File: src/rtl/diferential_muxpga_pkg.sv
// Shared constants and FSM encoding for the mux fabric and its config loader.
package diferential_muxpga_pkg;

    localparam int unsigned ROWS     = 8;
    localparam int unsigned COLS     = 8;
    localparam int unsigned CFG_BITS = 4;
    localparam logic [7:0]  SYNC     = 8'hA5;

    localparam int unsigned CELLS = ROWS * COLS;
    localparam int unsigned CFG_W = CELLS * CFG_BITS;

    typedef enum logic [1:0] {
        HUNT   = 2'd0,
        DATA   = 2'd1,
        CHECK  = 2'd2,
        COMMIT = 2'd3
    } state_e;

endpackage

File: src/rtl/diferential_nibble_shift.sv
// Strobed MSB-first shift register that flags each completed nibble.
// o_nibble already includes the bit being strobed, so the consumer can act
// on a full nibble in the same cycle that o_nibble_done is high.
module diferential_nibble_shift #(
    parameter int unsigned WIDTH = diferential_muxpga_pkg::CFG_BITS
) (
    input  logic             i_clk,
    input  logic             i_reset,
    input  logic             i_clr,
    input  logic             i_en,
    input  logic             i_sen,
    input  logic             i_sdi,
    output logic [WIDTH-1:0] o_nibble,
    output logic             o_nibble_done
);

    localparam int unsigned CNT_W = (WIDTH > 1) ? $clog2(WIDTH) : 1;

    logic [WIDTH-1:0] r_shift;
    logic [CNT_W-1:0] r_cnt;
    logic             w_step;

    // Next shift value and completion strobe.
    always_comb begin
        w_step        = i_en && i_sen;
        o_nibble      = {r_shift[WIDTH-2:0], i_sdi};
        o_nibble_done = w_step && (r_cnt == CNT_W'(WIDTH - 1));
    end

    // Shift and bit-count state; the counter wraps so consecutive nibbles need no clear.
    always_ff @(posedge i_clk) begin
        if (!i_reset) begin
            r_shift <= '0;
            r_cnt   <= '0;
        end else if (i_clr) begin
            r_shift <= '0;
            r_cnt   <= '0;
        end else if (w_step) begin
            r_shift <= o_nibble;
            r_cnt   <= o_nibble_done ? '0 : r_cnt + CNT_W'(1);
        end
    end

endmodule

File: src/rtl/diferential_cfg_loader.sv
// Framed serial config loader: sync hunt, nibble assembly into a shadow
// register, XOR checksum check, and a one-cycle atomic commit to o_cfg_out.
module diferential_cfg_loader #(
    parameter int unsigned ROWS     = diferential_muxpga_pkg::ROWS,
    parameter int unsigned COLS     = diferential_muxpga_pkg::COLS,
    parameter int unsigned CFG_BITS = diferential_muxpga_pkg::CFG_BITS,
    parameter logic [7:0]  SYNC     = diferential_muxpga_pkg::SYNC
) (
    input  logic                          i_clk,
    input  logic                          i_reset,
    input  logic                          i_sdi,
    input  logic                          i_sen,
    output logic [ROWS*COLS*CFG_BITS-1:0] o_cfg_out,
    output logic                          o_cfg_loaded,
    output logic                          o_done,
    output logic                          o_err,
    output logic                          o_busy
);

    import diferential_muxpga_pkg::*;

    localparam int unsigned N_CELLS = ROWS * COLS;
    localparam int unsigned CELL_W  = $clog2(N_CELLS);
    localparam int unsigned OUT_W   = N_CELLS * CFG_BITS;

    state_e              r_state;
    state_e              w_state_next;
    logic [7:0]          r_win;
    logic [7:0]          w_win_next;
    logic [OUT_W-1:0]    r_shadow;
    logic [OUT_W-1:0]    r_cfg;
    logic [CELL_W-1:0]   r_cell;
    logic [CFG_BITS-1:0] r_xor;
    logic                r_loaded;
    logic                r_done;
    logic                r_err;

    logic [CFG_BITS-1:0] w_nibble;
    logic                w_nibble_done;
    logic                w_shift_en;
    logic                w_sync_hit;
    logic                w_bad_sum;
    logic                w_last_cell;

    diferential_nibble_shift #(
        .WIDTH(CFG_BITS)
    ) u_shift (
        .i_clk         (i_clk),
        .i_reset       (i_reset),
        .i_clr         (w_sync_hit),
        .i_en          (w_shift_en),
        .i_sen         (i_sen),
        .i_sdi         (i_sdi),
        .o_nibble      (w_nibble),
        .o_nibble_done (w_nibble_done)
    );

    // State register.
    always_ff @(posedge i_clk) begin
        if (!i_reset) begin
            r_state <= HUNT;
        end else begin
            r_state <= w_state_next;
        end
    end

    // Next-state decode plus the sync-hit and checksum-fail strobes.
    always_comb begin
        w_state_next = r_state;
        w_win_next   = {r_win[6:0], i_sdi};
        w_shift_en   = (r_state == DATA) || (r_state == CHECK);
        w_last_cell  = (r_cell == CELL_W'(N_CELLS - 1));
        w_sync_hit   = 1'b0;
        w_bad_sum    = 1'b0;
        unique case (r_state)
            HUNT: begin
                if (i_sen && (w_win_next == SYNC)) begin
                    w_sync_hit   = 1'b1;
                    w_state_next = DATA;
                end
            end
            DATA: begin
                if (w_nibble_done && w_last_cell) begin
                    w_state_next = CHECK;
                end
            end
            CHECK: begin
                if (w_nibble_done) begin
                    if (w_nibble == r_xor) begin
                        w_state_next = COMMIT;
                    end else begin
                        w_bad_sum    = 1'b1;
                        w_state_next = HUNT;
                    end
                end
            end
            COMMIT: begin
                w_state_next = HUNT;
            end
            default: w_state_next = HUNT;
        endcase
    end

    // Datapath: sync window, shadow fill, running XOR, commit and status flags.
    always_ff @(posedge i_clk) begin
        if (!i_reset) begin
            r_win    <= '0;
            r_shadow <= '0;
            r_cfg    <= '0;
            r_cell   <= '0;
            r_xor    <= '0;
            r_loaded <= 1'b0;
            r_done   <= 1'b0;
            r_err    <= 1'b0;
        end else begin
            r_done <= (r_state == COMMIT);

            // Window only lives in HUNT; holding it at zero elsewhere forces a
            // fresh 8-bit sync after every frame or error.
            if (r_state != HUNT || w_sync_hit) begin
                r_win <= '0;
            end else if (i_sen) begin
                r_win <= w_win_next;
            end

            if (w_sync_hit) begin
                r_err  <= 1'b0;
                r_xor  <= '0;
                r_cell <= '0;
            end

            if (r_state == DATA && w_nibble_done) begin
                r_shadow[r_cell*CFG_BITS +: CFG_BITS] <= w_nibble;
                r_xor  <= r_xor ^ w_nibble;
                r_cell <= r_cell + CELL_W'(1);
            end

            if (w_bad_sum) begin
                r_err <= 1'b1;
            end

            if (r_state == COMMIT) begin
                r_cfg    <= r_shadow;
                r_loaded <= 1'b1;
            end
        end
    end

    assign o_cfg_out    = r_cfg;
    assign o_cfg_loaded = r_loaded;
    assign o_done       = r_done;
    assign o_err        = r_err;
    assign o_busy       = (r_state != HUNT);

endmodule

File: config.mk
export PLATFORM = asap7
export DESIGN_NAME = diferential_cfg_loader
export DESIGN_NICKNAME = d
export VERILOG_FILES = /design/src/rtl/diferential_muxpga_pkg.sv /design/src/rtl/diferential_nibble_shift.sv /design/src/rtl/diferential_cfg_loader.sv
export SDC_FILE = /design/constraint.sdc
export NUM_CORES = 1
export LEC_CHECK = 0
export BUFFER_PORTS_ARGS = -buffer_cell BUFx2_ASAP7_75t_R
export CORE_MARGIN = 2
export CORE_UTILIZATION = 30
export CORNER = BC
export CTS_BUF_LIST = BUFx8_ASAP7_75t_R
export DETAILED_ROUTE_END_ITERATION = 8
export PLACE_DENSITY = 0.49
export SYNTH_ARGS = -nofsm -noshare
export SYNTH_HDL_FRONTEND = slang
export SYNTH_SLANG_ARGS = --single-unit
File: constraint.sdc
# times in ps, capacitances in fF
create_clock -name i_clk -period 245 [get_ports i_clk]
set_clock_uncertainty 15 [all_clocks]
set_input_delay 36.75 -clock i_clk [delete_from_list [all_inputs] [get_ports i_clk]]
set_output_delay 36.75 -clock i_clk [all_outputs]
set_load 2 [all_outputs]
Yosys cells after proc, flatten, opt, wreduce, memory -nomap -nowiden
Index checks and enable logic that the tools add are counted.

word-level totals
  output and inout port bits = 260
  register bits after elaboration = 539

operators by class
  $add $sub $neg = 3
  shift-type cells = 2
  reductions and logical operators = 14
  multiplexer cells = 18
  equal/unequal tests = 10
  bitwise operators = 2

operators by type and width
  cell                                                    count
  bitwise mux 256 bit                                     1
  variable shift 4 x 34 -> 256 bit, first input constant  1
  indexed part select 4 x 34 -> 256 bit                   1
  negation 8 -> 34 bit                                    1
  2-to-1 mux 6 bit                                        2
  2-to-1 mux 2 bit                                        5
  == test 8 bit, second input constant                    1
  2-to-1 mux 4 bit                                        2
  one-hot mux 2 bit (4 select lines)                      1
  2-to-1 mux 1 bit                                        7
  adder 6 x 1 -> 6 bit, second input constant             1
  == test 2 bit, second input constant                    3
  == test 6 bit, second input constant                    1
  nonzero test 2 bit                                      3
  logical AND 1 bit                                       5
  == test 4 bit                                           1
  inequality test 2 bit, second input constant            2
  OR reduction 2 bit                                      2
  bitwise XOR 4 bit                                       1
  AND reduction 3 bit                                     1
  adder 2 x 1 -> 2 bit, second input constant             1
  == test 2 x 1 -> 1 bit, second input constant           1
  zero test 2 bit                                         1
  logical OR 1 bit                                        2
  other kinds (2)                                         2

Longest topological paths before layout
Gate-level depths: netlist (run 1).

  depth in word-level cells = 7
  gate-level depth with buffers = 8
  mapped depth without buffers = 5

Hierarchy
From an unflattened synthesis (run 1), not the netlist that was laid out.

unflattened totals
  cell total of the unflattened synthesis = 2557
  area, all modules = 333.430 um^2

modules (own cells, without submodules)
  module                    area each (um^2)  sequential area each (um^2)  cells each  instances
  diferential_cfg_loader    330.252           155.714                      2532        1
  diferential_nibble_shift  3.178             1.458                        25          1

Worst setup path before layout (run 1)
No wires, ideal clock.

  kind = reg2reg
  from = register r_cell[1]
  to = register r_shadow[73]
  path buffers = 3
  slack = 10.9 ps
  arrival = 204.0 ps
  setup time = 15.1 ps
  stages on the path, launching flop included = 9
  data required time = 214.9 ps
  period minus slack after synthesis = 234.1 ps
  path through = DFFHQNx1 > BUFx4f > INVx2 > BUFx2 > AND4x1 > AND3x1 > BUFx2 > AND4x1 > OA21x2

on the way
  word-level cells in the longest chain between the ends = 3
  elaborated cells on any way between the ends = 4
  those cells by class = 1 x add/sub; 2 x shift; 1 x mux

ends and longest elaborated chain
  item                                                                                       RTL line                       source
  start, declared                                                                            diferential_cfg_loader.sv:32   logic [CELL_W-1:0] r_cell;
  start signal, assigned                                                                     diferential_cfg_loader.sv:135  r_cell <= r_cell + CELL_W'(1);
  negation 8 -> 34 bit (*)                                                                   diferential_cfg_loader.sv:133  r_shadow[r_cell*CFG_BITS +: CFG_BITS] <= w_nibble;
  indexed part select 4 x 34 -> 256 bit or variable shift 4 x 34 -> 256 bit (tied branches)  diferential_cfg_loader.sv:133
  bitwise mux 256 bit (*)                                                                    diferential_cfg_loader.sv:133
  end signal, assigned by index                                                              diferential_cfg_loader.sv:133
  end, declared                                                                              diferential_cfg_loader.sv:30   logic [OUT_W-1:0] r_shadow;

Mark *: on every way between the ends. The rest lies on a longest branch, timed or not.
A chain may end at the register's enable or synchronous reset.

Worst setup path in the final report (run 1)
  from = register r_cell[1]
  to = register r_shadow[117]

The elaborated chain is that of the path after synthesis.

==> reports/metrics.cfg, run 1 <==
[floorplan]
start_util = 0.302
die_area_um2 = 1420
die_h_um = 37.7
core-area_um2 = 1120
ios = 264
die_x_um = 37.7
row_count = 124

[cts]
cts_buffers = 68
clock_sinks = 539
clk_latency_ps = 71
cts_buffer_depth = 3
h-tree-depth = 3
cts_tree = done
cts_root_buffer = BUFx8
clk_pin_slew_ps = 12
cts_setup_buffers = 0

[placed_design]
place_congestion = 0.597
dpl_cell_area_um2 = 368
port_buffers = 263
place_ws_ps = 1.82
post-dp-hpwl_mm = 7.87

[hold_path]
worstHoldPathType = primary input to register
min_from = i_sen

[logic_synthesis]
syn_area_um2 = 340
synth-main-ff-cell = DFFHQNx1
syn_nets = 2678
synth-xor-area-share = 0.00523
yosys_warnings = 1
ys_ff_latch = 539
synthCells = 2674
ys_types = 33
async_flop_share = 0
yosys.area_share.simple = 0.256
synth_fa_ha_area_frac = 0
synth_compound_area_frac = 0.175
postSynthAreaPerCell_um2 = 0.127
synth_seq_area_share = 0.462
synth_comb_area_leader = simple AND/OR/NAND/NOR gates

[layout]
final_area_um2 = 385
final_cell_mix = DFFHQNx1 (537), INVx1 (412), NAND2x1 (342), OA211x2 (317), BUFx2 (266)
final_nets = 2950
drive_gt1_frac = 0.346
final_common_cell = DFFHQNx1
nFillCells = 5332
regArea_um2 = 157
syn2layout_area_growth_pct = 13.2
n_antenna_cell = 0
multiInputGateArea_um2 = 149
utilization = 0.342

[power_and_ir_drop]
ir_worst_vdd_uv = 4450
finalPower_mw = 6.29
p_per_area_nw_per_um2 = 16300
leakagePower_nw = 274

[timing]
slew_headroom = 0.599
fin_crit_ps = 246
setup_violations = 7
max_freq_mhz = 4060
rsz0062_at_grt = true
hold_viol = 0
hold_slack_ps = 11.4
finalMaxSlewViolations = 0
period_share = 1.00
fin_ws_ps = -1.17
worst_pin_slew_ps = 128

[run]
max-cap-violations = 0

[setup_path]
worst-r2r-setup-slack_ps = -1
endpoint_kind = register
endpoint = r_shadow[117]$_SDFFE_PN0P_
path_class = register to register
crit_fanout = 21
reg2reg_depth = 7
cp.arrival_ps = 291
r2r_end = r_shadow[117]$_SDFFE_PN0P_
timing.rr.start = r_cell[1]$_SDFFE_PN0P_
startpoint = r_cell[1]$_SDFFE_PN0P_
start_kind = register
required_ps = 290

[global_routing]
grt.total_usage = 0.0852
grt_max_degree = 87
grt_pass1_wl_mm = 14.8
overflow = 0
grt_pass1_vias = 22200

[detailed_routing]
antenna_left = 0
num_vias = 25100
drtIter0Drc = 778
first_pass_iters = 6
viasPerCell = 7.59
wl_mm = 10.5
wl_per_cell_um = 3.17
drc = 0

[run_status]
status = complete, but fails checks
violations = negative setup slack

[how the worst min path moves through the flow]
stage                                      end  slack, ps  depth (start not counted)
finish                   r_win[2]$_SDFFE_PP0P_         11                          4
global route             r_win[2]$_SDFFE_PP0P_          6                          4
CTS                     r_cell[0]$_SDFFE_PN0P_        0.7                          4
detailed placement  r_shadow[250]$_SDFFE_PN0P_         30                          2
global placement    r_shadow[250]$_SDFFE_PN0P_         30                          2
floorplan           r_shadow[245]$_SDFFE_PN0P_         28                          2
[timing repair]
action / 4_1_cts / 5_1_grt
gates resized for setup: 0 / 7
setup endpoints to repair: 0 / 45
hold buffers: 4 / 0
endpoints found under the hold margin: 31 / 0
[flip-flops by register name (all words and copies together) (netlist names)]
register and cells:
r_win 7, o_cfg_loaded 1, r_shadow 256, u_shift.r_cnt 2, o_err 1, o_cfg_out 256, o_done 1, u_shift.r_shift 3
r_cell 6, r_state 2, r_xor 4
[metrics by stage]
stage | TNS [ps] | std cells
final | -3.21 | 3305
after global routing | -0.510 | 3305
after CTS | 0 | 3305
after detailed placement | 0 | 3183
after global placement | 0 | 3183
after floorplan | 0 | 2674
[report_power, final]
group          leakage [nW]  internal (mW)  switching, mW
clock network          14.0           1.60           1.27
registers              89.0           3.33        0.00251
logic                   171         0.0211         0.0696
[cell type report]
class | count | share of cell area
tap | 311 | 0.0236
clock inverter | 33 | 0.00489
inverter | 398 | 0.0455
timing repair buffer | 424 | 0.0928
clock buffer | 85 | 0.0387
sequential | 539 | 0.409
multi-input combinational | 1515 | 0.386
[kinds of logic (layout without fill, tap and decap cells)]
family | count (synthesis) | after routing
compound gates | 553 | 553
xor+xnor | 11 | 11
buf+inv | 620 | 940
flops | 539 | 539
simple gates | 951 | 951
[routing by layer]
| metal | global-route usage | routed length [um] | share of wire |
|---|---|---|---|
| M6 | 0 | 0 | 0 |
| M4 | 0.0358 | 1120 | 0.11 |
| M7 | 0 | 0 | 0 |
| M2 | 0.201 | 4330 | 0.41 |
| M5 | 0.0204 | 341 | 0.033 |
| M3 | 0.159 | 4670 | 0.45 |
[Yosys cell counts, types with 2 or more instances]
library cell / instances / area share
DFFHQNx1: 539 / 0.46
INVx1: 394 / 0.051
NAND2x1: 342 / 0.088
OA211x2: 317 / 0.11
AND3x1: 241 / 0.062
BUFx2: 197 / 0.042
AO21x1: 126 / 0.032
NOR2x1: 118 / 0.030
OA21x2: 96 / 0.029
AND4x1: 75 / 0.023
AND2x2: 60 / 0.015
OR4x1: 36 / 0.011
OR3x1: 29 / 0.0075
BUFx3: 18 / 0.0046
OR5x1: 14 / 0.0048
AND5x1: 13 / 0.0045
OR2x2: 10 / 0.0026
XNOR2x2: 8 / 0.0038
AOI21x1: 7 / 0.0024
AND5x2: 5 / 0.0043
BUFx6f: 5 / 0.0021
OAI21x1: 5 / 0.0017
NOR3x1: 4 / 0.0019
INVx2: 3 / 0.00051
AND2x4: 2 / 0.00086
BUFx4f: 2 / 0.00069
XOR2x2: 2 / 0.00094
[worst max-delay path: stages (launching register included)]
cell and delay, ps:
DFFHQNx1 45, BUFx6f 21, INVx2 24, OR4x1 43, BUFx3 20, OR3x1 25
NOR2x1 14, OA21x2 18
Power figures use the tool's default switching activity.
==> run 2: changes to the inputs <==
--- a/config.mk
+++ b/config.mk
@@ -7,11 +7,11 @@
 export LEC_CHECK = 0
 export BUFFER_PORTS_ARGS = -buffer_cell BUFx2_ASAP7_75t_R
 export CORE_MARGIN = 2
-export CORE_UTILIZATION = 30
+export CORE_UTILIZATION = 40
 export CORNER = BC
 export CTS_BUF_LIST = BUFx8_ASAP7_75t_R
 export DETAILED_ROUTE_END_ITERATION = 8
-export PLACE_DENSITY = 0.49
+export PLACE_DENSITY = 0.61
 export SYNTH_ARGS = -nofsm -noshare
 export SYNTH_HDL_FRONTEND = slang
 export SYNTH_SLANG_ARGS = --single-unit
==> reports/metrics.cfg, run 2 (same netlist as run 1, synthesis figures left out) <==
[run_status]
status = complete, but fails checks
violations = negative setup slack

[timing]
hold_slack_ps = 11.2
hold_viol = 0
period_share = 1.01
worst_pin_slew_ps = 97.9
finalMaxSlewViolations = 0
fin_ws_ps = -2.08
fin_crit_ps = 247
max_freq_mhz = 4050
finalSetupTns_ps = -9.18
slew_headroom = 0.694
setup_violations = 8
rsz0062_at_grt = false

[detailed_routing]
drc = 0
viasPerCell = 7.67
dr_wl_m4_mm = 1.17
route.m3.wl_mm = 4.33
wl_mm = 9.63
routed.top_layer = M5
wl_per_cell_um = 2.96
antenna_left = 0
wl_m2_mm = 3.78
drtIter0Drc = 616
num_vias = 24900
first_pass_iters = 4

[setup_path]
path_class = register to register
required_ps = 291
worst-r2r-setup-slack_ps = -2
crit_fanout = 40
cp.arrival_ps = 293
start_kind = register
endpoint_kind = register

[floorplan]
ios = 264
start_util = 0.405
row_count = 107
die_area_um2 = 1100
die_x_um = 33.2
core-area_um2 = 839
die_h_um = 33.2

[placed_design]
place_congestion = 0.614
placedCellCount = 3140
place_ws_ps = -8.14
port_buffers = 263
dpl_cell_area_um2 = 366
post-dp-hpwl_mm = 7.17

[layout]
stdcell_count = 3248
multiInputGateArea_um2 = 149
syn2layout_area_growth_pct = 12.1
regArea_um2 = 157
final_common_cell = DFFHQNx1
nFillCells = 4169
n_antenna_cell = 0
final_cell_mix = DFFHQNx1 (538), INVx1 (413), NAND2x1 (342), OA211x2 (317), BUFx2 (267)
utilization = 0.454
final_area_um2 = 381
final_nets = 2946
drive_gt1_frac = 0.344

[cts]
h-tree-depth = 2
clock_sinks = 539
cts_buffers = 61
clk_pin_slew_ps = 12
cts_tree = done
cts_buffer_depth = 3
cts_root_buffer = BUFx8
clk_latency_ps = 70

[global_routing]
grt_max_degree = 67
grt_pass1_vias = 22100
overflow = 0
grt.total_usage = 0.100
grt_pass1_wl_mm = 13.8

[run]
max-cap-violations = 0

[power_and_ir_drop]
p_per_area_nw_per_um2 = 15800
leakagePower_nw = 272
finalPower_mw = 6.01
ir_worst_vdd_uv = 5750

[hold_path]
worstHoldPathType = primary input to register

## run 2: changes by cell type in the layout (fill, tap and decap cells not counted), moves of 2 or more
cell / change
BUFx8: -9
OR4x2: +2
INVx2: -4
OR4x1: -2
INVx4: -4
BUFx6f: -11
BUFx3: +11
## run 2: repair_timing
| item | 4_1_cts | 5_1_grt |
|---|---|---|
| setup buffers | 0 | 2 |
| endpoints found under the setup margin | 3 | 89 |
| hold endpoints to repair | 28 | 1 |
| gates resized for setup | 1 | 12 |
| hold buffers | 4 | 1 |
| pin swaps | 0 | 3 |
## run 2: power breakdown
| group | switching, mW | total (mW) | internal, mW | leakage, nW |
|---|---|---|---|---|
| clock network | 1.17 | 2.59 | 1.42 | 12.1 |
| logic | 0.0696 | 0.0915 | 0.0217 | 170 |
| registers | 0.00251 | 3.33 | 3.33 | 89.0 |
| total | 1.25 | 6.01 | 4.77 | 272 |
## run 2: path summary, 6_finish.rpt
path                                                    to                     from  cells past startpoint
worst max-delay path            r_shadow[229]$_SDFFE_PN0P_  r_state[1]$_SDFFE_PN0P_                      6
worst min-delay path                 r_win[2]$_SDFFE_PP0P_                    i_sen                      4
worst max register to register  r_shadow[229]$_SDFFE_PN0P_  r_state[1]$_SDFFE_PN0P_                      6
worst min register to register          o_err$_SDFFE_PN0P_       o_err$_SDFFE_PN0P_                      2
## run 2: layout make-up
cell class,count,area share
sequential,539,0.412
multi-input combinational,1515,0.390
inverter,398,0.0459
clock buffer,76,0.0349
timing repair buffer,427,0.0930
tap,268,0.0205
clock inverter,25,0.00321
## run 2: critical path: stages (launching register included)
cell      delay [ps]
DFFHQNx1          45
INVx2             12
OR5x1             35
BUFx10            23
OR4x1             52
NAND2x1           13
OA211x2           21
## run 2: layer usage
layer | global-route usage | vias up
M4 | 0.0400 | 298
M7 | 0 | -
M1 | - | 9440
M5 | 0.0235 | 0
M3 | 0.191 | 1723
M6 | 0 | 0
M2 | 0.237 | 13400
